The PDK used here is ASAP7 with modified .lib files: the timing, capacitance and power values were changed, while the .lef, .gds and wire RC files are unchanged. All results below are for the modified .lib, and differ from what the original PDK gives.

--- src/rtl/mc_controller.sv ---
// mc_controller: control unit for the multi-cycle ARM-subset core.
// Moore sequencer with registered outputs, NZCV flag register and condition check.
module mc_controller (
    input  logic        clk,
    input  logic        reset,
    input  logic [31:0] Instr,
    input  logic [3:0]  ALUFlags,
    output logic        PCWrite,
    output logic        MemWrite,
    output logic        RegWrite,
    output logic        IRWrite,
    output logic        AdrSrc,
    output logic [1:0]  RegSrc,
    output logic [1:0]  ALUSrcA,
    output logic [1:0]  ALUSrcB,
    output logic [1:0]  ResultSrc,
    output logic [1:0]  ImmSrc,
    output logic [2:0]  ALUControl,
    output logic        PCS
);
    typedef enum logic [3:0] {
        S_FETCH, S_DECODE, S_MEMADR, S_MEMREAD, S_MEMWB, S_MEMWRITE,
        S_EXECR, S_EXECI, S_ALUWB, S_BRANCH, S_UNKNOWN
    } state_t;

    state_t     r_state, w_next;
    logic [3:0] r_flags;

    logic       r_pcw, r_mw, r_rw, r_irw, r_adr, r_pcs;
    logic [1:0] r_asa, r_asb, r_res;
    logic [2:0] r_alu;

    logic       w_pcw, w_mw, w_rw, w_irw, w_adr, w_pcs;
    logic [1:0] w_asa, w_asb, w_res;
    logic [2:0] w_alu;

    logic [3:0] w_cond, w_cmd;
    logic [1:0] w_op;
    logic [5:0] w_funct;
    logic       w_rd15, w_dp_ok, w_mem_ok, w_br, w_cmp;
    logic       w_condex, w_flag_wr;
    logic [2:0] w_alu_ctl;
    logic       w_n, w_z, w_c, w_v;
    logic       w_unused;

    assign w_cond   = Instr[31:28];
    assign w_op     = Instr[27:26];
    assign w_funct  = Instr[25:20];
    assign w_cmd    = w_funct[4:1];
    assign w_rd15   = (Instr[15:12] == 4'hf);
    assign w_unused = ^{Instr[19:16], Instr[11:0]};

    assign w_cmp    = (w_cmd == 4'b1010);
    assign w_dp_ok  = (w_op == 2'b00) &&
                      (w_cmd == 4'b0100 || w_cmd == 4'b0010 ||
                       w_cmd == 4'b0000 || w_cmd == 4'b1100 || w_cmp);
    assign w_mem_ok = (w_op == 2'b01) && !w_funct[5] && w_funct[3];
    assign w_br     = (w_op == 2'b10) && w_funct[5];

    assign RegSrc = {(w_op == 2'b01) && !w_funct[0], (w_op == 2'b10)};
    assign ImmSrc = (w_op == 2'b01) ? 2'b01 :
                    (w_op == 2'b10) ? 2'b10 : 2'b00;

    always_comb begin
        w_alu_ctl = 3'b000;
        case (w_cmd)
            4'b0010, 4'b1010: w_alu_ctl = 3'b001;
            4'b0000:          w_alu_ctl = 3'b010;
            4'b1100:          w_alu_ctl = 3'b011;
            default:          w_alu_ctl = 3'b000;
        endcase
    end

    // Condition is always judged against the flags held before this instruction
    assign {w_n, w_z, w_c, w_v} = r_flags;
    always_comb begin
        w_condex = 1'b0;
        case (w_cond)
            4'h0: w_condex = w_z;
            4'h1: w_condex = !w_z;
            4'h2: w_condex = w_c;
            4'h3: w_condex = !w_c;
            4'h4: w_condex = w_n;
            4'h5: w_condex = !w_n;
            4'h6: w_condex = w_v;
            4'h7: w_condex = !w_v;
            4'h8: w_condex = w_c && !w_z;
            4'h9: w_condex = !w_c || w_z;
            4'ha: w_condex = (w_n == w_v);
            4'hb: w_condex = (w_n != w_v);
            4'hc: w_condex = !w_z && (w_n == w_v);
            4'hd: w_condex = w_z || (w_n != w_v);
            4'he: w_condex = 1'b1;
            default: w_condex = 1'b0;
        endcase
    end

    assign w_flag_wr = (r_state == S_EXECR || r_state == S_EXECI) &&
                       w_funct[0] && w_condex;

    always_comb begin
        w_next = S_FETCH;
        case (r_state)
            S_FETCH:   w_next = S_DECODE;
            S_DECODE: begin
                if (w_mem_ok)     w_next = S_MEMADR;
                else if (w_dp_ok) w_next = w_funct[5] ? S_EXECI : S_EXECR;
                else if (w_br)    w_next = S_BRANCH;
                else              w_next = S_UNKNOWN;
            end
            S_MEMADR:  w_next = w_funct[0] ? S_MEMREAD : S_MEMWRITE;
            S_MEMREAD: w_next = S_MEMWB;
            S_EXECR,
            S_EXECI:   w_next = S_ALUWB;
            default:   w_next = S_FETCH;
        endcase
    end

    // Outputs of the state being entered, so they register glitch-free
    always_comb begin
        w_pcw = 1'b0;
        w_mw  = 1'b0;
        w_rw  = 1'b0;
        w_irw = 1'b0;
        w_adr = 1'b0;
        w_pcs = 1'b0;
        w_asa = 2'b00;
        w_asb = 2'b00;
        w_res = 2'b00;
        w_alu = 3'b000;
        case (w_next)
            S_FETCH: begin
                w_irw = 1'b1;
                w_pcw = 1'b1;
                w_asa = 2'b01;
                w_asb = 2'b10;
            end
            S_DECODE: begin
                w_asa = 2'b01;
                w_asb = 2'b10;
                w_res = 2'b10;
            end
            S_MEMADR:   w_asb = 2'b01;
            S_MEMREAD:  w_adr = 1'b1;
            S_MEMWB: begin
                w_res = 2'b01;
                w_pcs = w_rd15;
                w_pcw = w_rd15 && w_condex;
                w_rw  = !w_rd15 && w_condex;
            end
            S_MEMWRITE: begin
                w_adr = 1'b1;
                w_mw  = w_condex;
            end
            S_EXECR:    w_alu = w_alu_ctl;
            S_EXECI: begin
                w_asb = 2'b01;
                w_alu = w_alu_ctl;
            end
            S_ALUWB: begin
                w_pcs = !w_cmp && w_rd15;
                w_pcw = !w_cmp && w_rd15 && w_condex;
                w_rw  = !w_cmp && !w_rd15 && w_condex;
            end
            S_BRANCH: begin
                w_asb = 2'b01;
                w_pcw = w_condex;
            end
            default: ;
        endcase
    end

    always_ff @(posedge clk or posedge reset) begin
        if (reset) begin
            r_state <= S_FETCH;
            r_flags <= 4'b0000;
            r_pcw   <= 1'b1;
            r_mw    <= 1'b0;
            r_rw    <= 1'b0;
            r_irw   <= 1'b1;
            r_adr   <= 1'b0;
            r_pcs   <= 1'b0;
            r_asa   <= 2'b01;
            r_asb   <= 2'b10;
            r_res   <= 2'b00;
            r_alu   <= 3'b000;
        end else begin
            r_state <= w_next;
            if (w_flag_wr)
                r_flags <= ALUFlags;
            r_pcw   <= w_pcw;
            r_mw    <= w_mw;
            r_rw    <= w_rw;
            r_irw   <= w_irw;
            r_adr   <= w_adr;
            r_pcs   <= w_pcs;
            r_asa   <= w_asa;
            r_asb   <= w_asb;
            r_res   <= w_res;
            r_alu   <= w_alu;
        end
    end

    assign PCWrite    = r_pcw;
    assign MemWrite   = r_mw;
    assign RegWrite   = r_rw;
    assign IRWrite    = r_irw;
    assign AdrSrc     = r_adr;
    assign PCS        = r_pcs;
    assign ALUSrcA    = r_asa;
    assign ALUSrcB    = r_asb;
    assign ResultSrc  = r_res;
    assign ALUControl = r_alu;

endmodule

--- config.mk ---
export PLATFORM = asap7
export DESIGN_NAME = mc_controller
export DESIGN_NICKNAME = d
export VERILOG_FILES = /design/src/rtl/mc_controller.sv
export SDC_FILE = /design/constraint.sdc
export NUM_CORES = 1
export LEC_CHECK = 0
export BC_NLDM_LIB_FILES = /design/modified/asap7sc7p5t_AO_RVT_FF_nldm_211120.lib /design/modified/asap7sc7p5t_INVBUF_RVT_FF_nldm_220122.lib /design/modified/asap7sc7p5t_OA_RVT_FF_nldm_211120.lib /design/modified/asap7sc7p5t_SIMPLE_RVT_FF_nldm_211120.lib /design/modified/asap7sc7p5t_SEQ_RVT_FF_nldm_220123.lib
export BUFFER_PORTS_ARGS = -buffer_cell BUFx2_ASAP7_75t_R
export CORE_MARGIN = 0.75
export CORE_UTILIZATION = 44
export CORNER = BC
export CTS_CLUSTER_DIAMETER = 25
export DETAILED_ROUTE_END_ITERATION = 6
export PLACE_DENSITY = 0.73
export RECOVER_POWER = 100
export SLEW_MARGIN = 10
export SYNTH_ARGS = -nofsm -noshare
export SYNTH_HDL_FRONTEND = slang
export SYNTH_SLANG_ARGS = --single-unit
export TNS_END_PERCENT = 50
--- constraint.sdc ---
# times in ps, capacitances in fF
create_clock -name clk -period 110 [get_ports clk]
set_clock_uncertainty 5 [all_clocks]
set_input_delay 0 -clock clk [delete_from_list [all_inputs] [get_ports clk]]
set_output_delay 0 -clock clk [all_outputs]
set_load 2 [all_outputs]
--- asap7_excerpts/config.mk ---
# Some lines of asap7/config.mk
# A value set with ?= is a default, which the design's own settings replace.
export DONT_USE_CELLS          = *x1p*_ASAP7* *xp*_ASAP7*
export DONT_USE_CELLS          += SDF* ICG*
export IO_PLACER_H             ?= M4
export IO_PLACER_V             ?= M5
export MIN_ROUTING_LAYER       ?= M2
export MIN_CLK_ROUTING_LAYER   ?= M4
export MAX_ROUTING_LAYER       ?= M7
--- asap7_excerpts/tech.lef ---
# Some lines of asap7/lef/asap7_tech_1x_201209.lef
LAYER M1
  TYPE ROUTING ;
  DIRECTION VERTICAL ;
  PITCH 0.036 ;
  WIDTH 0.018 ;
END M1
LAYER M2
  TYPE ROUTING ;
  DIRECTION HORIZONTAL ;
  WIDTH 0.018 ;
  PITCH 0.045 0.036 ;
END M2
LAYER M3
  TYPE ROUTING ;
  DIRECTION VERTICAL ;
  PITCH 0.036 ;
  WIDTH 0.018 ;
END M3
LAYER M4
  TYPE ROUTING ;
  DIRECTION HORIZONTAL ;
  PITCH 0.048 ;
  WIDTH 0.024 ;
END M4
LAYER M5
  TYPE ROUTING ;
  DIRECTION VERTICAL ;
  PITCH 0.048 ;
  WIDTH 0.024 ;
END M5
LAYER M6
  TYPE ROUTING ;
  DIRECTION HORIZONTAL ;
  PITCH 0.064 ;
  WIDTH 0.032 ;
END M6
LAYER M7
  TYPE ROUTING ;
  DIRECTION VERTICAL ;
  PITCH 0.064 ;
  WIDTH 0.032 ;
  TYPE ROUTING ;
  DIRECTION VERTICAL ;
END M7
# Some lines of asap7/lef/asap7sc7p5t_28_R_1x_220121a.lef
SITE asap7sc7p5t
  CLASS CORE ;
  SIZE 0.054 BY 0.270 ;
END asap7sc7p5t
--- asap7_excerpts/setRC.tcl ---
# Some lines of asap7/setRC.tcl
# Resistance in kohm and capacitance in fF, per um of wire. Final timing uses extracted values instead.
set_layer_rc -layer M2 -resistance 4.62311E-02 -capacitance 1.84542E-01
set_layer_rc -layer M3 -resistance 3.63251E-02 -capacitance 1.53955E-01
set_layer_rc -layer M4 -resistance 2.03083E-02 -capacitance 1.89434E-01
set_layer_rc -layer M5 -resistance 1.93005E-02 -capacitance 1.71593E-01
set_layer_rc -layer M6 -resistance 1.18619E-02 -capacitance 1.76146E-01
set_layer_rc -layer M7 -resistance 1.25311E-02 -capacitance 1.47030E-01
set_wire_rc -signal -resistance 3.23151E-02 -capacitance 1.73323E-01
set_wire_rc -clock -resistance 5.13971E-02 -capacitance 1.44549E-01
--- asap7_excerpts/modified/cells.lib ---
/* Modified .lib (not the original ASAP7 values) */
/* Excerpt of the modified library that the flow read. It holds, for a selection of cell families,
   the type with the most total area after synthesis of the first run. It also covers part of the
   worst setup path after synthesis of the first run. Some of that path's arcs have their delay
   table, with only the index points near the path's slews and loads. Where several tables fit an
   arc's edges, the slowest sets its delay; tables that set no delay on this path are left out. The
   other tables are samples, cut to their first index points. All files have the units and
   conditions of the first. Other cells, attributes and tables are omitted. */
/* /design/modified/asap7sc7p5t_AO_RVT_FF_nldm_211120.lib (modified) */
library (asap7sc7p5t_AO_RVT_FF_nldm_211120) {
  delay_model : table_lookup;
  capacitive_load_unit (1,ff);
  leakage_power_unit : "1pW";
  time_unit : "1ps";
  voltage_unit : "1V";
  input_threshold_pct_fall : 50;
  input_threshold_pct_rise : 50;
  nom_voltage : 0.77;
  output_threshold_pct_fall : 50;
  output_threshold_pct_rise : 50;
  slew_lower_threshold_pct_fall : 10;
  slew_lower_threshold_pct_rise : 10;
  slew_upper_threshold_pct_fall : 90;
  slew_upper_threshold_pct_rise : 90;
  lu_table_template (delay_template_7x7_x1) {
    variable_1 : input_net_transition;
    variable_2 : total_output_net_capacitance;
  }
  power_lut_template (power_template_7x7_x1) {
    variable_1 : input_transition_time;
    variable_2 : total_output_net_capacitance;
  }
  cell (AO211x2_ASAP7_75t_R) {
    area : 0.23328;
    leakage_power () {
      value : 92.3046;
    }
    pin (Y) {
      direction : output;
      function : "(A1 * A2) + (B) + (C)";
      max_capacitance : 92.16;
      timing () {
        related_pin : "A2";
        timing_sense : positive_unate;
        timing_type : combinational;
        cell_rise (delay_template_7x7_x1) {
          index_1 ("5, 10, 20");
          index_2 ("1.44, 2.88");
          values ( \
            "12.7668, 14.4834", \
            "13.3602, 15.0813", \
            "14.5581, 16.2705" \
          );
        }
      }
      internal_power () {
        related_pin : "C";
        when : "(!A1 * !A2 * !B)";
        rise_power (power_template_7x7_x1) {
          index_1 ("5, 10, 20");
          index_2 ("1.44, 2.88");
          values ( \
            "0.284186, 0.298143", \
            "0.267734, 0.28067", \
            "0.252913, 0.261364" \
          );
        }
      }
    }
    pin (A1) {
      direction : input;
      capacitance : 1.10893;
    }
    pin (A2) {
      direction : input;
      capacitance : 1.05082;
    }
    pin (B) {
      direction : input;
      capacitance : 1.0032;
    }
    pin (C) {
      direction : input;
      capacitance : 1.04791;
    }
  }
}
/* /design/modified/asap7sc7p5t_INVBUF_RVT_FF_nldm_220122.lib (modified) */
library (asap7sc7p5t_INVBUF_RVT_FF_nldm_211120) {
  lu_table_template (delay_template_7x7_x1) {
    variable_1 : input_net_transition;
    variable_2 : total_output_net_capacitance;
  }
  power_lut_template (power_template_7x7_x1) {
    variable_1 : input_transition_time;
    variable_2 : total_output_net_capacitance;
  }
  cell (BUFx2_ASAP7_75t_R) {
    area : 0.0729;
    leakage_power () {
      value : 41.7497;
    }
    pin (Y) {
      direction : output;
      function : "A";
      max_capacitance : 92.16;
    }
    pin (A) {
      direction : input;
      capacitance : 0.582812;
    }
  }
  cell (BUFx3_ASAP7_75t_R) {
    area : 0.08748;
    pin (Y) {
      direction : output;
      function : "A";
      max_capacitance : 92.16;
      timing () {
        related_pin : "A";
        timing_sense : positive_unate;
        timing_type : combinational;
        cell_rise (delay_template_7x7_x1) {
          index_1 ("5, 10, 20");
          index_2 ("2.88, 5.76, 11.52");
          values ( \
            "7.96242, 9.7011, 12.8899", \
            "8.86656, 10.5986, 13.7829", \
            "10.497, 12.2366, 15.3951" \
          );
        }
      }
    }
    pin (A) {
      direction : input;
      capacitance : 0.700448;
    }
  }
  cell (INVx1_ASAP7_75t_R) {
    area : 0.04374;
    leakage_power () {
      value : 21.2005;
    }
    pin (Y) {
      direction : output;
      function : "!A";
      max_capacitance : 46.08;
      timing () {
        related_pin : "A";
        timing_sense : negative_unate;
        timing_type : combinational;
        cell_rise (delay_template_7x7_x1) {
          index_1 ("5, 10");
          index_2 ("0.72, 1.44");
          values ( \
            "4.27289, 5.8976", \
            "5.48885, 7.2811" \
          );
        }
      }
      internal_power () {
        related_pin : "A";
        rise_power (power_template_7x7_x1) {
          index_1 ("5, 10");
          index_2 ("0.72, 1.44, 2.88");
          values ( \
            "0.19202, 0.197763, 0.202475", \
            "0.184883, 0.188339, 0.191837" \
          );
        }
      }
    }
    pin (A) {
      direction : input;
      capacitance : 0.587996;
    }
  }
}
/* /design/modified/asap7sc7p5t_OA_RVT_FF_nldm_211120.lib (modified) */
library (asap7sc7p5t_OA_RVT_FF_nldm_211120) {
  lu_table_template (delay_template_7x7_x1) {
    variable_1 : input_net_transition;
    variable_2 : total_output_net_capacitance;
  }
  cell (OA21x2_ASAP7_75t_R) {
    area : 0.10206;
    leakage_power () {
      value : 66.3001;
    }
    pin (Y) {
      direction : output;
      function : "(A1 * B) + (A2 * B)";
      max_capacitance : 92.16;
      timing () {
        related_pin : "B";
        timing_sense : positive_unate;
        timing_type : combinational;
        when : "(A1 * !A2)";
        cell_rise (delay_template_7x7_x1) {
          index_1 ("5, 10");
          index_2 ("1.44, 2.88");
          values ( \
            "9.24574, 10.6998", \
            "9.76906, 11.2222" \
          );
        }
      }
    }
    pin (A1) {
      direction : input;
      capacitance : 0.661642;
    }
    pin (A2) {
      direction : input;
      capacitance : 0.693884;
    }
    pin (B) {
      direction : input;
      capacitance : 0.680863;
    }
  }
}
/* /design/modified/asap7sc7p5t_SIMPLE_RVT_FF_nldm_211120.lib (modified) */
library (asap7sc7p5t_SIMPLE_RVT_FF_nldm_250407) {
  lu_table_template (delay_template_7x7) {
    variable_1 : input_net_transition;
    variable_2 : total_output_net_capacitance;
  }
  cell (AND3x1_ASAP7_75t_R) {
    area : 0.08748;
    cell_leakage_power : 26.4377;
    leakage_power () {
      value : 26.4377;
    }
    pin (Y) {
      direction : output;
      function : "(A * B * C)";
      max_capacitance : 46.08;
    }
    pin (A) {
      direction : input;
      capacitance : 0.509591;
    }
    pin (B) {
      direction : input;
      capacitance : 0.477709;
    }
    pin (C) {
      direction : input;
      capacitance : 0.503425;
    }
  }
  cell (AND4x1_ASAP7_75t_R) {
    area : 0.10206;
    pin (Y) {
      direction : output;
      function : "(A * B * C * D)";
      max_capacitance : 46.08;
      timing () {
        related_pin : "C";
        timing_sense : positive_unate;
        timing_type : combinational;
        cell_rise (delay_template_7x7) {
          index_1 ("5, 10");
          index_2 ("0.72, 1.44, 2.88");
          values ( \
            "17.8315, 20.2556, 24.324", \
            "18.463, 20.8891, 24.9493" \
          );
        }
      }
    }
    pin (A) {
      direction : input;
      capacitance : 0.51292;
    }
    pin (B) {
      direction : input;
      capacitance : 0.47881;
    }
    pin (C) {
      direction : input;
      capacitance : 0.477447;
    }
    pin (D) {
      direction : input;
      capacitance : 0.491444;
    }
  }
  cell (NAND2x1_ASAP7_75t_R) {
    area : 0.08748;
    cell_leakage_power : 36.5114;
    leakage_power () {
      value : 36.5114;
    }
    pin (Y) {
      direction : output;
      function : "(!A) + (!B)";
      max_capacitance : 46.08;
      timing () {
        related_pin : "A";
        timing_sense : negative_unate;
        timing_type : combinational;
        cell_rise (delay_template_7x7) {
          index_1 ("5, 10, 20");
          index_2 ("0.72, 1.44, 2.88");
          values ( \
            "6.1264, 7.70819, 10.7829", \
            "7.42124, 9.01248, 12.1082", \
            "9.7125, 11.6058, 14.8236" \
          );
        }
      }
    }
    pin (A) {
      direction : input;
      capacitance : 0.873974;
    }
    pin (B) {
      direction : input;
      capacitance : 0.875246;
    }
  }
  cell (NOR2x1_ASAP7_75t_R) {
    area : 0.08748;
    cell_leakage_power : 21.5603;
    leakage_power () {
      value : 21.5603;
    }
    pin (Y) {
      direction : output;
      function : "(!A * !B)";
      max_capacitance : 46.08;
      timing () {
        related_pin : "A";
        timing_sense : negative_unate;
        timing_type : combinational;
        cell_rise (delay_template_7x7) {
          index_1 ("5, 10, 20");
          index_2 ("0.72, 1.44");
          values ( \
            "3.50086, 4.47556", \
            "4.12969, 5.1355", \
            "4.93982, 6.13902" \
          );
        }
      }
    }
    pin (A) {
      direction : input;
      capacitance : 1.23107;
    }
    pin (B) {
      direction : input;
      capacitance : 1.24773;
    }
  }
  cell (OR3x1_ASAP7_75t_R) {
    area : 0.08748;
    cell_leakage_power : 36.4034;
    leakage_power () {
      value : 36.4034;
    }
    pin (Y) {
      direction : output;
      function : "(A) + (B) + (C)";
      max_capacitance : 46.08;
    }
    pin (A) {
      direction : input;
      capacitance : 0.699454;
    }
    pin (B) {
      direction : input;
      capacitance : 0.65611;
    }
    pin (C) {
      direction : input;
      capacitance : 0.691507;
    }
  }
  cell (OR4x2_ASAP7_75t_R) {
    area : 0.11664;
    pin (Y) {
      direction : output;
      function : "(A) + (B) + (C) + (D)";
      max_capacitance : 92.16;
      timing () {
        related_pin : "D";
        timing_sense : positive_unate;
        timing_type : combinational;
        cell_rise (delay_template_7x7) {
          index_1 ("10, 20");
          index_2 ("1.44, 2.88, 5.76");
          values ( \
            "8.93606, 10.3594, 12.9138", \
            "10.7119, 12.1289, 14.6691" \
          );
        }
      }
    }
    pin (A) {
      direction : input;
      capacitance : 0.70294;
    }
    pin (B) {
      direction : input;
      capacitance : 0.656948;
    }
    pin (C) {
      direction : input;
      capacitance : 0.654501;
    }
    pin (D) {
      direction : input;
      capacitance : 0.673795;
    }
  }
  cell (TIEHIx1_ASAP7_75t_R) {
    area : 0.04374;
    cell_leakage_power : 0.700525;
    leakage_power () {
      value : 0.700525;
    }
    pin (H) {
      direction : output;
      function : "1";
    }
  }
  cell (XNOR2x1_ASAP7_75t_R) {
    area : 0.17496;
    cell_leakage_power : 89.9543;
    leakage_power () {
      value : 89.9543;
    }
    pin (Y) {
      direction : output;
      function : "(A * B) + (!A * !B)";
      max_capacitance : 46.08;
      timing () {
        related_pin : "A";
        timing_sense : positive_unate;
        timing_type : combinational;
        when : "B";
        cell_rise (delay_template_7x7) {
          index_1 ("10, 20");
          index_2 ("0.72, 1.44, 2.88");
          values ( \
            "7.6711, 8.37366, 9.56833", \
            "8.97229, 9.67647, 10.8816" \
          );
        }
      }
    }
    pin (A) {
      direction : input;
      capacitance : 1.56353;
    }
    pin (B) {
      direction : input;
      capacitance : 1.58029;
    }
  }
}
/* /design/modified/asap7sc7p5t_SEQ_RVT_FF_nldm_220123.lib (modified) */
library (asap7sc7p5t_SEQ_RVT_FF_nldm_220123) {
  lu_table_template (delay_template_7x7) {
    variable_1 : input_net_transition;
    variable_2 : total_output_net_capacitance;
  }
  power_lut_template (passive_power_template_7x1) {
    variable_1 : input_transition_time;
  }
  cell (DFFASRHQNx1_ASAP7_75t_R) {
    area : 0.37908;
    leakage_power () {
      value : 110.589;
    }
    pin (QN) {
      direction : output;
      function : "IQN";
      max_capacitance : 46.08;
      timing () {
        related_pin : "CLK";
        timing_sense : non_unate;
        timing_type : rising_edge;
        cell_rise (delay_template_7x7) {
          index_1 ("5, 10");
          index_2 ("1.44, 2.88");
          values ( \
            "20.2379, 23.1527", \
            "21.0005, 23.9167" \
          );
        }
      }
    }
    pin (CLK) {
      direction : input;
      capacitance : 0.447805;
      internal_power () {
        when : "(!D * !RESETN * !SETN * !QN)";
        rise_power (passive_power_template_7x1) {
          index_1 ("5, 10");
          values ( \
            "0.304395, 0.299991" \
          );
        }
      }
    }
    pin (D) {
      direction : input;
      capacitance : 0.554852;
    }
    pin (RESETN) {
      direction : input;
      capacitance : 0.714589;
    }
    pin (SETN) {
      direction : input;
      capacitance : 1.03637;
    }
    ff (IQN,IQNN) {
      clear : "!SETN";
      clocked_on : "CLK";
      next_state : "!D";
      preset : "!RESETN";
    }
  }
}
(results with the modified .lib)
=== Word level (Yosys, flattened, before mapping) ===
Cells that the tools add are included.

* Bits in registers: 23
* Word-level logic and storage cells: 110
* Output and inout bits: 19
* Input bits: 38

* Equal/unequal tests: 37
* Reduce and logical (&&, ||, !) cells: 41
* Mux-type cells: 20

{| class="wikitable"
|+ Operator list
! operator !! number
|-
| 4-bit == test, second input constant || 12
|-
| 4-bit by 3-bit == test with 1-bit output, second input constant || 11
|-
| 4-bit by 2-bit == test with 1-bit output, second input constant || 7
|-
| 4-bit case mux with 5 select lines || 1
|-
| 4-bit logical NOT || 4
|-
| 1-bit logical AND || 15
|-
| 1-bit case mux with 15 select lines || 1
|-
| 4-bit by 1-bit == test with 1-bit output, second input constant || 3
|-
| 2-bit OR reduction || 5
|-
| 1-bit logical NOT || 8
|-
| 4-bit 2-to-1 mux || 2
|-
| 2-bit case mux with 2 select lines || 2
|-
| 1-bit logical OR || 7
|-
| 2-bit 2-to-1 mux || 3
|-
| 3-bit 2-to-1 mux || 2
|-
| 2-bit case mux with 3 select lines || 1
|-
| 1-bit 2-to-1 mux || 5
|-
| 1-bit case mux with 2 select lines || 2
|-
| 1-bit case mux with 4 select lines || 1
|-
| 3-bit OR reduction || 1
|-
| 2-bit by 1-bit == test with 1-bit output, second input constant || 1
|-
| 2-bit == test, second input constant || 1
|-
| 2-bit logical NOT || 1
|-
| 1-bit == test || 1
|-
| 1-bit != test || 1
|}

=== Logic depth before layout (Yosys ltp) ===
Gate-level depths: netlist of the first run.

* Depth after elaboration: 12
* Depth in mapped cells: 7
* Mapped depth without buffers: 6

=== Worst setup path after synthesis of the first run ===
No wires, ideal clock.

* Kind: reg-to-reg
* From: register r_flags[3]
* To: register r_flags[0]
* Path buffers: 1
* Library setup time: 7.2 ps
* Setup slack: -12.2 ps
* Arrival time: 110.0 ps
* Required time: 97.8 ps
* Period minus slack after synthesis: 122.2 ps
* Cell stages (with the launch flop): 8
* Cell sequence: DFFASRHQNx1 XNOR2x1 AND4x1 OR4x2 AND4x1 BUFx3 AO211x2 OA21x2

* Word-level cells in the longest chain between the ends: 4
* Elaborated cells on any way between the ends: 7
* Classes of those cells: 2 x eq/ne; 1 x mux; 4 x reduce/logical

{| class="wikitable"
|+ RTL lines
! item !! line !! text
|-
| from (decl) || 27 || <nowiki>logic [3:0] r_flags;</nowiki>
|-
| from (signal assigned) || 190 || <nowiki>r_flags <= ALUFlags;</nowiki>
|-
| 1-bit != test / 1-bit == test (equally long branches) || -- ||
|-
| 1-bit logical OR / 1-bit logical AND (equally long branches) || 92, 91 ||
|-
| 1-bit case mux with 15 select lines * || 78 || <nowiki>case (w_cond)</nowiki>
|-
| 1-bit logical AND * || 99 || <nowiki>w_funct[0] && w_condex;</nowiki>
|}

Mark *: on every way between the ends. The rest lies on a longest branch, timed or not.
A chain may end at the register's enable or synchronous reset.

=== Worst setup path in the final report of the first run ===
* From: register r_flags[3]
* To: register r_flags[3]

The elaborated chain is that of the path after synthesis.

=== The excerpt's cells in the synthesized netlist of the first run ===
{| class="wikitable"
|+ Cells by type
! library cell !! number !! area (um2)
|-
| DFFASRHQNx1 || 20 || 7.582
|-
| INVx1 || 34 || 1.487
|-
| AO211x2 || 4 || 0.933
|-
| AND3x1 || 8 || 0.700
|-
| OR3x1 || 8 || 0.700
|-
| NAND2x1 || 6 || 0.525
|-
| AND4x1 || 5 || 0.510
|-
| OA21x2 || 5 || 0.510
|-
| BUFx2 || 5 || 0.364
|-
| NOR2x1 || 3 || 0.262
|-
| XNOR2x1 || 1 || 0.175
|-
| OR4x2 || 1 || 0.117
|-
| BUFx3 || 1 || 0.087
|-
| TIEHIx1 || 1 || 0.044
|-
| types not in the excerpt (18) || 35 || 3.995
|-
| total || 137 || 17.992
|}

=== Worst setup path after synthesis of the first run, arc by arc ===
No wires, ideal clock.

* Kind: reg-to-reg
* Clock arrival at the launching flip-flop: 0.0 ps

{| class="wikitable"
|+ Arc by arc
! library cell !! timing arc !! edges !! slew at the input (ps) !! load (fF) !! cell delay (ps)
|-
| DFFASRHQNx1 || CLK->QN || rise->rise || 0.0 || 2.55 || 21.7
|-
| XNOR2x1 || A->Y || rise->rise || 12.7 || 1.43 || 8.7
|-
| AND4x1 || D->Y || rise->rise || 7.6 || 1.81 || 21.8
|-
| OR4x2 || D->Y || rise->rise || 14.2 || 1.17 || 9.4
|-
| AND4x1 || C->Y || rise->rise || 4.2 || 0.70 || 17.7
|-
| BUFx3 || A->Y || rise->rise || 8.7 || 5.37 || 10.1
|-
| AO211x2 || A2->Y || rise->rise || 8.3 || 0.68 || 12.3
|-
| OA21x2 || B->Y || rise->rise || 4.6 || 0.55 || 8.3
|}

* Arrival time: 110.0 ps
* Required time: 97.8 ps
* Setup slack: -12.2 ps

(results with the modified .lib)
==> impl_results.md, run 1 <==
* Status: complete, but fails checks
* Failing checks: negative setup slack
* Synth-to-layout area growth at 43.51%
* Power share of the combinational group at 0.563
* Final Hold Fails at 0
* Ant. Diodes at 0
* GRT Overall Usage at 0.07538
* Ys flop type: DFFASRHQNx1
* First-pass GRT wire length at 591 microns
* M3 wire len at 182 microns
* Final min period at 123.1 ps
* NetSw at 0.0004177 W
* Highest metal used: M5
* Final core utilization at 0.6525
* ANT nets after route at 0
* FFs w/ async S/R, synth at 1.000
* Die X at 7.894 microns
* Setup WS pre-CTS at -11.85 ps
* Layout cell share with drive strength beyond 1 at 0.4565
* Most common cell after layout, fill and taps aside: BUFx2
* M2 wire length at 110 microns
* Hold WC Path Type: input port to flip-flop
* Power Total at 0.001200 W
* Crit end category: flip-flop
* Crit path cell chain: AND2x2 > AO21x1 > OA222x2 > AND4x1 > BUFx3 > AO211x2 > OA21x2
* Sw frac at 0.3480
* Internal power at 0.0007827 W
* Drt total wl at 352 microns
* Kind of critical path: flip-flop to flip-flop
* Synth warn at 1
* CORE AREA at 39.57 sq um
* Grt total ovfl at 0
* Worst path buffer plus inverter count at 1
* P_leak at 6.941 nW
* Syn Inst Count at 137
* Drt via density at 5.326
* Setup ws final at -13.14 ps
* CTS Sinks at 20
* I/O Buffers at 38
* Initial Util at 0.4547
* Distinct cells, synth at 32
* Sequential area share after synthesis at 0.4214
* Max Slew Vio Count at 0
* Worst-case clock buffer depth at 2
* Largest net degree at the start of global routing at 12
* Worst path slowest cell: DFFASRHQNx1
* Pwr/cell area at 46490 mW/mm^2
* Syn avg cell area at 0.1313 sq um
* Endpoints failing setup at 7
* Worst-Margin Slew at 52.11 ps
* Max frequency at 8121 MHz
* Max-Cap Viols at 0
* Final #Nets at 269
* Htree depth at 1
* Clock network power share at 0.132
* CTS tree: done
* Cell area after technology mapping at 17.99 sq um
* Crit path largest cell delay at 24 ps
* CTS buffer count at 3
* RSZ-0062 raised after global routing: yes
* Crit-path leading delay family: compound AO/OA/AOI/OAI gates
* Rows at 23
* Final period util at 1.119
* Filler cell count at 232
* CTS root buf: BUFx2
* First-pass DRT Iterations at 2
* Design Area, Final at 25.82 sq um
* Placed cell areas at 23.66 sq um
* Worst-Skew Late Latency at 20 ps
* CP arrival at 132 ps
* Clk slew on worst S/H paths at 15 ps
* Die height at 7.894 microns
* Number of global-route vias before repair at 1487
* I/O Pins at 57
* # Post-CTS Setup Buffers at 0
* Drc violations at 0
* Critical Path Start Type: flip-flop
* Slew headroom at 0.8372
* Max VDD drop at 12.16 mV
* Post-DP HPWL at 281.3 microns
* Wire length per cell at 1.275 microns
* DR iter-0 viols at 27
* Synthesized flop and latch total at 20
* DR WL M4 at 38 microns
* Sequential Power Share at 0.305
* Die area at 62.32 sq um
* WP data required at 119 ps
* Critical Path Fanout Max at 5
* Routability congestion estimate at 0.5343
* Most frequent cells in the layout: BUFx2, INVx1, DFFASRHQNx1, TIEHIx1, BUFx3
* Via count at 1470
metal layers:
layer	global-route usage	vias to the layer above
M4	0.01749	22
M2	0.1397	742
M1	-	609
M7	0	-
M6	0	0
M5	0.03619	0
M3	0.1717	97
stage by stage:
step	TNS, ps	hold WS, ps	cells
detailed placement	-71.71	7.782	248
floorplan	-45.62	-1.894	157
finish	-73.42	2.376	276
global route	-92.66	2.283	276
CTS	-73.02	2.402	276
global placement	-62.77	7.472	248
cell families (layout without fill, tap and decap cells):
group,count (synthesis),count (layout),synth area share
DFF,20,20,0.4214
other,2,22,0.004862
AOI/OAI and AO/OA,30,30,0.2220
buffers and inverters,40,113,0.1078
xor gates and xnor gates,3,3,0.02755
and+or+nand+nor,42,42,0.2164
layout make-up:
cell class                 instances  area, sq um  share of cell area
multi-input combinational         75        8.442              0.3269
sequential                        20        7.582              0.2936
timing repair buffer              75        5.613              0.2174
inverter                          34        1.487             0.05759
tap                               46        1.341             0.05195
tie                               22       0.9623             0.03727
clock buffer                       4       0.3937             0.01525
tightest hold or removal path, stage by stage:
cell	delay, ps
BUFx2	8
OR3x1	12
AO32x1	8
BUFx2	7
final timing paths:
path / depth (start not counted) / slack (ps) / startpoint / endpoint
max in group asynchronous: 5 / 66 / reset / r_flags[3]
hold / removal: 4 / 2 / Instr[26] / r_state[1]
hold reg to reg: 2 / 19 / r_state[0] / AdrSrc
min in group asynchronous: 4 / 4 / reset / PCS
setup reg to reg: 7 / -13 / r_flags[3] / r_flags[3]
setup / recovery: 7 / -13 / r_flags[3] / r_flags[3]
power by group through the flow:
stage,Clock (W),Sequential [W],Combinational (W)
6_report,0.000158,0.000366,0.000676
3_5_place_dp,0,0.000372,0.000649
3_3_place_gp,0,0.000369,0.000643
4_1_cts,0.000159,0.000367,0.000681
5_1_grt,0.000167,0.000371,0.000704
2_1_floorplan,0,0.000373,0.000476
flip-flops by register name, summed over array words and instances, names as in the netlist:
name,flops
PCWrite,1
ALUSrcB,2
r_flags,4
MemWrite,1
RegWrite,1
PCS,1
IRWrite,1
ResultSrc,2
ALUControl,2
r_state,4
AdrSrc,1
Yosys cell counts, types with 3 or more instances:
cell type | instances | share of area
AND3x1 | 8 | 0.039
OR3x1 | 8 | 0.039
OA21x2 | 5 | 0.028
NOR2x1 | 3 | 0.015
AO21x1 | 8 | 0.039
DFFASRHQNx1 | 20 | 0.42
INVx1 | 34 | 0.083
AO211x2 | 4 | 0.052
AND4x1 | 5 | 0.028
AND2x2 | 6 | 0.029
NAND2x1 | 6 | 0.029
BUFx2 | 5 | 0.020
AOI21x1 | 3 | 0.019
what timing repair did:
action,in CTS,in global routing
endpoints found under the hold margin,22,0
hold buffers,24,0
endpoints found under the setup margin,7,8
resized for setup,1,1
pin swaps,2,0
No activity file was read; power rests on OpenSTA's default activity.
==> run 2: changes to the inputs <==
--- a/config.mk
+++ b/config.mk
@@ -12,6 +12,7 @@
 export CORNER = BC
 export CTS_CLUSTER_DIAMETER = 25
 export DETAILED_ROUTE_END_ITERATION = 6
+export HOLD_SLACK_MARGIN = 5.0
 export PLACE_DENSITY = 0.73
 export RECOVER_POWER = 100
 export SLEW_MARGIN = 10
(results with the modified .lib)
==> run 2 against run 1 <==
The flow still finishes with violations (negative setup slack); clock-buffer cell count did not move; routed wire length rose by 3.7%; die area did not move; utilization rose by 2.4 points; fmax fell by 0.16%; global-route usage rose by 0.38 points; critical path depth did not move; sequential power barely moved; power rose by 0.88%; combinational power rose by 1%; sequential cell count did not move; setup slack got worse by 0.19 ps; critical endpoint unchanged.
==> impl_results.md, run 2 (synthesized netlist as in run 1, its figures left out) <==
* Status: complete, but fails checks
* Failing checks: negative setup slack
* Worst-Skew Late Latency at 20 ps (about the same)
* P_leak at 7.230 nW (+4.2%)
* CTS root buf: BUFx2
* Grt total ovfl at 0 (unchanged)
* I/O Buffers at 38 (unchanged)
* Final period util at 1.121 (+0.001739)
* WP data required at 118 ps (about the same)
* GRT Overall Usage at 0.07921 (+0.003831)
* Initial Util at 0.4547 (unchanged)
* Setup WS pre-CTS at -11.85 ps (unchanged)
* First-pass GRT wire length at 623 microns (+5.4%)
* Endpoints failing setup at 7 (unchanged)
* CORE AREA at 39.57 sq um (unchanged)
* Rows at 23 (unchanged)
* Drc violations at 0 (unchanged)
* Htree depth at 1 (unchanged)
* Largest net degree at the start of global routing at 12 (unchanged)
* Max frequency at 8108 MHz (-0.16%)
* Hold WS at 5.721 ps (+3.344 ps)
* DR iter-0 viols at 29 (+7.4%)
* Most frequent cells in the layout: BUFx2, INVx1, DFFASRHQNx1, TIEHIx1, BUFx3
* Hold WC Path Type: input port to flip-flop
* Die height at 7.894 microns (unchanged)
* Max Slew Vio Count at 0 (unchanged)
* Final Hold Fails at 0 (unchanged)
* Crit path cell chain: AND2x2 > AO21x1 > OA222x2 > AND4x1 > BUFx3 > AO211x2 > OA21x2
* Final #Nets at 282 (+4.8%)
* Worst path slowest cell: DFFASRHQNx1
* Max-Cap Viols at 0 (unchanged)
* CTS buffer count at 3 (unchanged)
* # Post-CTS Setup Buffers at 0 (unchanged)
* Critical Path Fanout Max at 5 (unchanged)
* Worst-Margin Slew at 29.90 ps (-22.21 ps)
* Number of global-route vias before repair at 1562 (+5.0%)
* Ant. Diodes at 0 (unchanged)
* Critical Path Start Type: flip-flop
* Pwr/cell area at 45240 mW/mm^2 (-2.7%)
* CTS tree: done
* Max VDD drop at 12.20 mV (+0.33%)
* CTS Sinks at 20 (unchanged)
* Die area at 62.32 sq um (unchanged)
* Slew headroom at 0.9066 (+0.06941)
* Via count at 1517 (+3.2%)
* Layout cell share with drive strength beyond 1 at 0.4856 (+0.02907)
* Worst-case clock buffer depth at 2 (unchanged)
* RSZ-0062 raised after global routing: yes
* Crit end category: flip-flop
* Setup TNS at -73.73 ps (-0.3104 ps)
* Wire length per cell at 1.263 microns (-0.97%)
* Post-DP HPWL at 281.3 microns (unchanged)
* Clk slew on worst S/H paths at 15 ps (about the same)
* Routability congestion estimate at 0.5343 (unchanged)
* Final min period at 123.3 ps (+0.1913 ps)
* Setup ws final at -13.34 ps (-0.1913 ps)
* I/O Pins at 57 (unchanged)
* Drt via density at 5.249 (-1.4%)
* Synth-to-layout area growth at 48.78%
* Drt total wl at 365 microns (+3.7%)
* ANT nets after route at 0 (unchanged)
* First-pass DRT Iterations at 3 (+1)
* Largest registers: r_flags x4, r_state x4
* Most common cell after layout, fill and taps aside: BUFx2
* Die X at 7.894 microns (unchanged)
* Kind of critical path: flip-flop to flip-flop
* CP arrival at 132 ps (about the same)
* Crit path largest cell delay at 24 ps (about the same)
==> run 2: timing repair <==
item                                   4_1_cts  5_1_grt
endpoints found under the hold margin       23        0
hold buffers                                37        0
resized for setup                            1        1
setup endpoints to repair                    7        8
pin swaps                                    2        0
==> run 2: routing by layer <==
metal	up-vias	routed length, microns	track usage
M5	0	19	0.03250
M6	0	0	0
M1	635	-	-
M3	76	193	0.1836
M2	784	119	0.1486
M4	22	33	0.01749
M7	-	0	0
==> run 2: through the flow <==
stage               cell area (sq um)  total power, W  std cells    util
floorplan                       18.87       0.0008490        157       -
global placement                23.66        0.001012        248  0.5980
detailed placement              23.66        0.001021        248  0.5980
CTS                             26.81        0.001217        289  0.6776
global route                    26.77        0.001254        289  0.6765
finish                          26.77        0.001211        289  0.6765
==> run 2: path summary, 6_finish.rpt <==
kind	from	end	slack, ps	depth (start not counted)
setup / recovery	r_flags[3]	r_flags[3]	-13	7
hold reg to reg	r_state[0]	AdrSrc	19	2
max in group asynchronous	reset	r_flags[3]	64	7
min in group asynchronous	reset	ALUSrcB[1]	10	6
hold / removal	Instr[25]	ALUSrcB[0]	6	5
setup reg to reg	r_flags[3]	r_flags[3]	-13	7
==> run 2: area by class of cell <==
class	instances	area (sq um)
inverters	34	1.487
tie cells	22	0.9623
repair buffers	88	6.561
flip-flops and latches	20	7.582
well taps	46	1.341
clock buffers	4	0.3937
fillers	225	12.80
multi-input cells	75	8.442
==> run 2: power breakdown <==
| part | total, W | switching [W] | internal, W | leakage, nW |
|---|---|---|---|---|
| logic | 0.000686 | 0.000291 | 0.000396 | 5.85 |
| registers | 0.000366 | 0.0000518 | 0.000315 | 1.25 |
| clock network | 0.000158 | 0.0000781 | 0.0000804 | 0.136 |
| total | 0.00121 | 0.000420 | 0.000790 | 7.23 |
==> run 2: worst max-delay path, delay by kind of cell (launching register included) <==
family | cells | cell delay [ps]
AO/OA/AOI/OAI | 4 | 45
flip-flops | 1 | 24
buffers and inverters | 1 | 10
AND/OR/NAND/NOR | 2 | 31
==> run 3: changes to the inputs <==
--- a/config.mk
+++ b/config.mk
@@ -7,6 +7,7 @@
 export LEC_CHECK = 0
 export BC_NLDM_LIB_FILES = /design/modified/asap7sc7p5t_AO_RVT_FF_nldm_211120.lib /design/modified/asap7sc7p5t_INVBUF_RVT_FF_nldm_220122.lib /design/modified/asap7sc7p5t_OA_RVT_FF_nldm_211120.lib /design/modified/asap7sc7p5t_SIMPLE_RVT_FF_nldm_211120.lib /design/modified/asap7sc7p5t_SEQ_RVT_FF_nldm_220123.lib
 export BUFFER_PORTS_ARGS = -buffer_cell BUFx2_ASAP7_75t_R
+export CORE_ASPECT_RATIO = 1.4
 export CORE_MARGIN = 0.75
 export CORE_UTILIZATION = 44
 export CORNER = BC
(results with the modified .lib)
==> run 3 against run 2 <==
The flow still finishes with violations (negative setup slack); sequential cell count unchanged; non-clock buffer count decreased by 4; final cell count increased by 1.4%; routed wire length decreased by 5.2%; utilization increased by 0.85 points; final area decreased by 0.27%; fmax decreased by 0.14%; largest power group unchanged.
==> impl_results.md, run 3 (synthesized netlist as in run 1, its figures left out) <==
* Top cell by count, worst path: AND4x1
* Slew headroom at 0.8081 (-0.09848)
* Die area at 62.59 sq um (+0.44%)
* Internal power at 0.0007871 W (-0.43%)
* Worst path slowest cell: DFFASRHQNx1
* Critical Path Fanout Max at 5 (unchanged)
* Post-DP HPWL at 278 microns (-1.2%)
* Largest net degree at the start of global routing at 14 (+2)
* Via count at 1541 (+1.6%)
* Max frequency at 8097 MHz (-0.14%)
* Final #Nets at 278 (-1.4%)
* Number of global-route vias before repair at 1560 (-0.13%)
* Htree depth at 1 (unchanged)
* Crit path largest cell delay at 25 ps (about the same)
* First-pass DRT Iterations at 3 (unchanged)
* Placed Cells at 256 (+3.2%)
* Final Hold Fails at 0 (unchanged)
* Die X at 6.904 microns (-13%)
* Drc violations at 0 (unchanged)
* M3 wire len at 191 microns (-1.0%)
* Drt total wl at 346 microns (-5.2%)
* Final cell count without fillers at 293 (+1.4%)
* CORE AREA at 38.97 sq um (-1.5%)
* CTS root buf: BUFx2
* Final period util at 1.123 (+0.001521)
* Sequential Power Share at 0.306 (+0.004)
* NetSw at 0.0004183 W (-0.51%)
* Most common cell after layout, fill and taps aside: BUFx2
* P_leak at 7.161 nW (-0.97%)
* Max Slew Vio Count at 0 (unchanged)
* M2 wire length at 108 microns (-9.2%)
* I/O Pins at 57 (unchanged)
* Power Total at 0.001205 W (-0.46%)
* Critical Path Start Type: flip-flop
* Clk slew on worst S/H paths at 14 ps (about the same)
* Status: complete, but fails checks
* Setup WS pre-CTS at -12.46 ps (-0.6045 ps)
* Clock network power share at 0.128 (-0.003)
* Worst-Skew Late Latency at 19 ps (about the same)
* CTS tree: done
* Endpoints failing setup at 7 (unchanged)
* RSZ-0062 raised after global routing: yes
* Sw frac at 0.3470 (about the same)
* Max VDD drop at 15.68 mV (+29%)
* Ant. Diodes at 0 (unchanged)
* Final min period at 123.5 ps (+0.1673 ps)
* DR WL M4 at 23 microns (-30%)
* Initial Util at 0.4617 (+0.006977)
* Largest registers: r_flags x4, r_state x4
* First-pass GRT wire length at 586 microns (-5.9%)
* Most frequent cells in the layout: BUFx2, INVx1, DFFASRHQNx1, TIEHIx1, BUFx3
* Die height at 9.066 microns (+15%)
* Crit end category: flip-flop
* GRT Overall Usage at 0.07062 (-0.008593)
* Wire length per cell at 1.181 microns (-6.5%)
* CTS Sinks at 20 (unchanged)
* CP arrival at 131 ps (about the same)
* Crit path cell chain: XNOR2x1 > AND4x1 > OR4x2 > AND4x1 > BUFx3 > AO211x2 > OA21x2
* Grt total ovfl at 0 (unchanged)
* Worst-Margin Slew at 61.41 ps (+31.51 ps)
* DR iter-0 viols at 24 (-17%)
* CTS buffer count at 3 (unchanged)
* WP data required at 118 ps (about the same)
* Hold WC Path Type: input port to flip-flop
* # Post-CTS Setup Buffers at 0 (unchanged)
* Kind of critical path: flip-flop to flip-flop
* ANT nets after route at 0 (unchanged)
* Layout cell share with drive strength beyond 1 at 0.4770 (-0.008609)
* Setup ws final at -13.50 ps (-0.1673 ps)
* Max-Cap Viols at 0 (unchanged)
* Power share of the combinational group at 0.566 (about the same)
* Pwr/cell area at 45150 mW/mm^2 (-0.19%)
* Rows at 27 (+17%)
* I/O Buffers at 38 (unchanged)
* Synth-to-layout area growth at 48.38%
* Drt via density at 5.259 (+0.20%)
* Failing checks: negative setup slack
* Final core utilization at 0.6850 (+0.008506)
* Routability congestion estimate at 0.5368 (+0.47%)
* Worst-case clock buffer depth at 2 (unchanged)
run 3: final cells by class:
type                            instances  area (sq um)
Clock buffer                            4        0.3937
Fill cell                             241         12.28
Inverter                               34         1.487
Multi-Input combinational cell         75         8.442
Sequential cell                        20         7.582
Tap cell                               54         1.575
Tie cell                               22        0.9623
Timing Repair Buffer                   84         6.255
run 3: power by group through the flow:
stage,Sequential [W],Combinational (W),Clock (W)
detailed placement,0.000374,0.000650,0
floorplan,0.000373,0.000476,0
global placement,0.000372,0.000643,0
finish,0.000368,0.000682,0.000155
global route,0.000373,0.000711,0.000165
CTS,0.000369,0.000689,0.000157
run 3: timing repair:
action	4_1_cts	5_1_grt
resized for setup	1	1
hold buffers	33	0
endpoints found under the setup margin	7	8
endpoints found under the hold margin	25	0
pin swaps	2	0
run 3: stage by stage:
step | setup TNS (ps) | area [sq um] | hold slack [ps]
after global routing | -100.7 | 26.70 | 6.476
after global placement | -65.89 | 23.90 | 7.418
after floorplan | -45.62 | 18.87 | -1.894
final | -78.43 | 26.70 | 6.150
after detailed placement | -77.81 | 23.90 | 7.820
after CTS | -76.56 | 26.75 | 5.922
run 3: final timing paths:
| path | endpoint | slack, ps | from | cells after the start |
|---|---|---|---|---|
| max in group asynchronous | r_state[2] | 61 | reset | 5 |
| max | r_flags[0] | -14 | r_flags[3] | 7 |
| min | PCS | 6 | Instr[13] | 4 |
| max reg2reg | r_flags[0] | -14 | r_flags[3] | 7 |
| min reg2reg | AdrSrc | 20 | r_state[0] | 2 |
| min in group asynchronous | r_flags[3] | 7 | reset | 4 |
run 3: routing by layer:
layer  global-route usage  share of wire
M3                 0.1710           0.55
M4                0.01181          0.066
M7                      0              0
M2                 0.1218           0.31
M6                      0              0
M5                0.03521          0.066
run 3: critical path, delay by kind of cell (launching register included):
kind / cells / cell delay, ps
compound gates: 2 / 21
xor+xnor: 1 / 9
flops: 1 / 25
buf+inv: 1 / 10
simple gates: 3 / 46
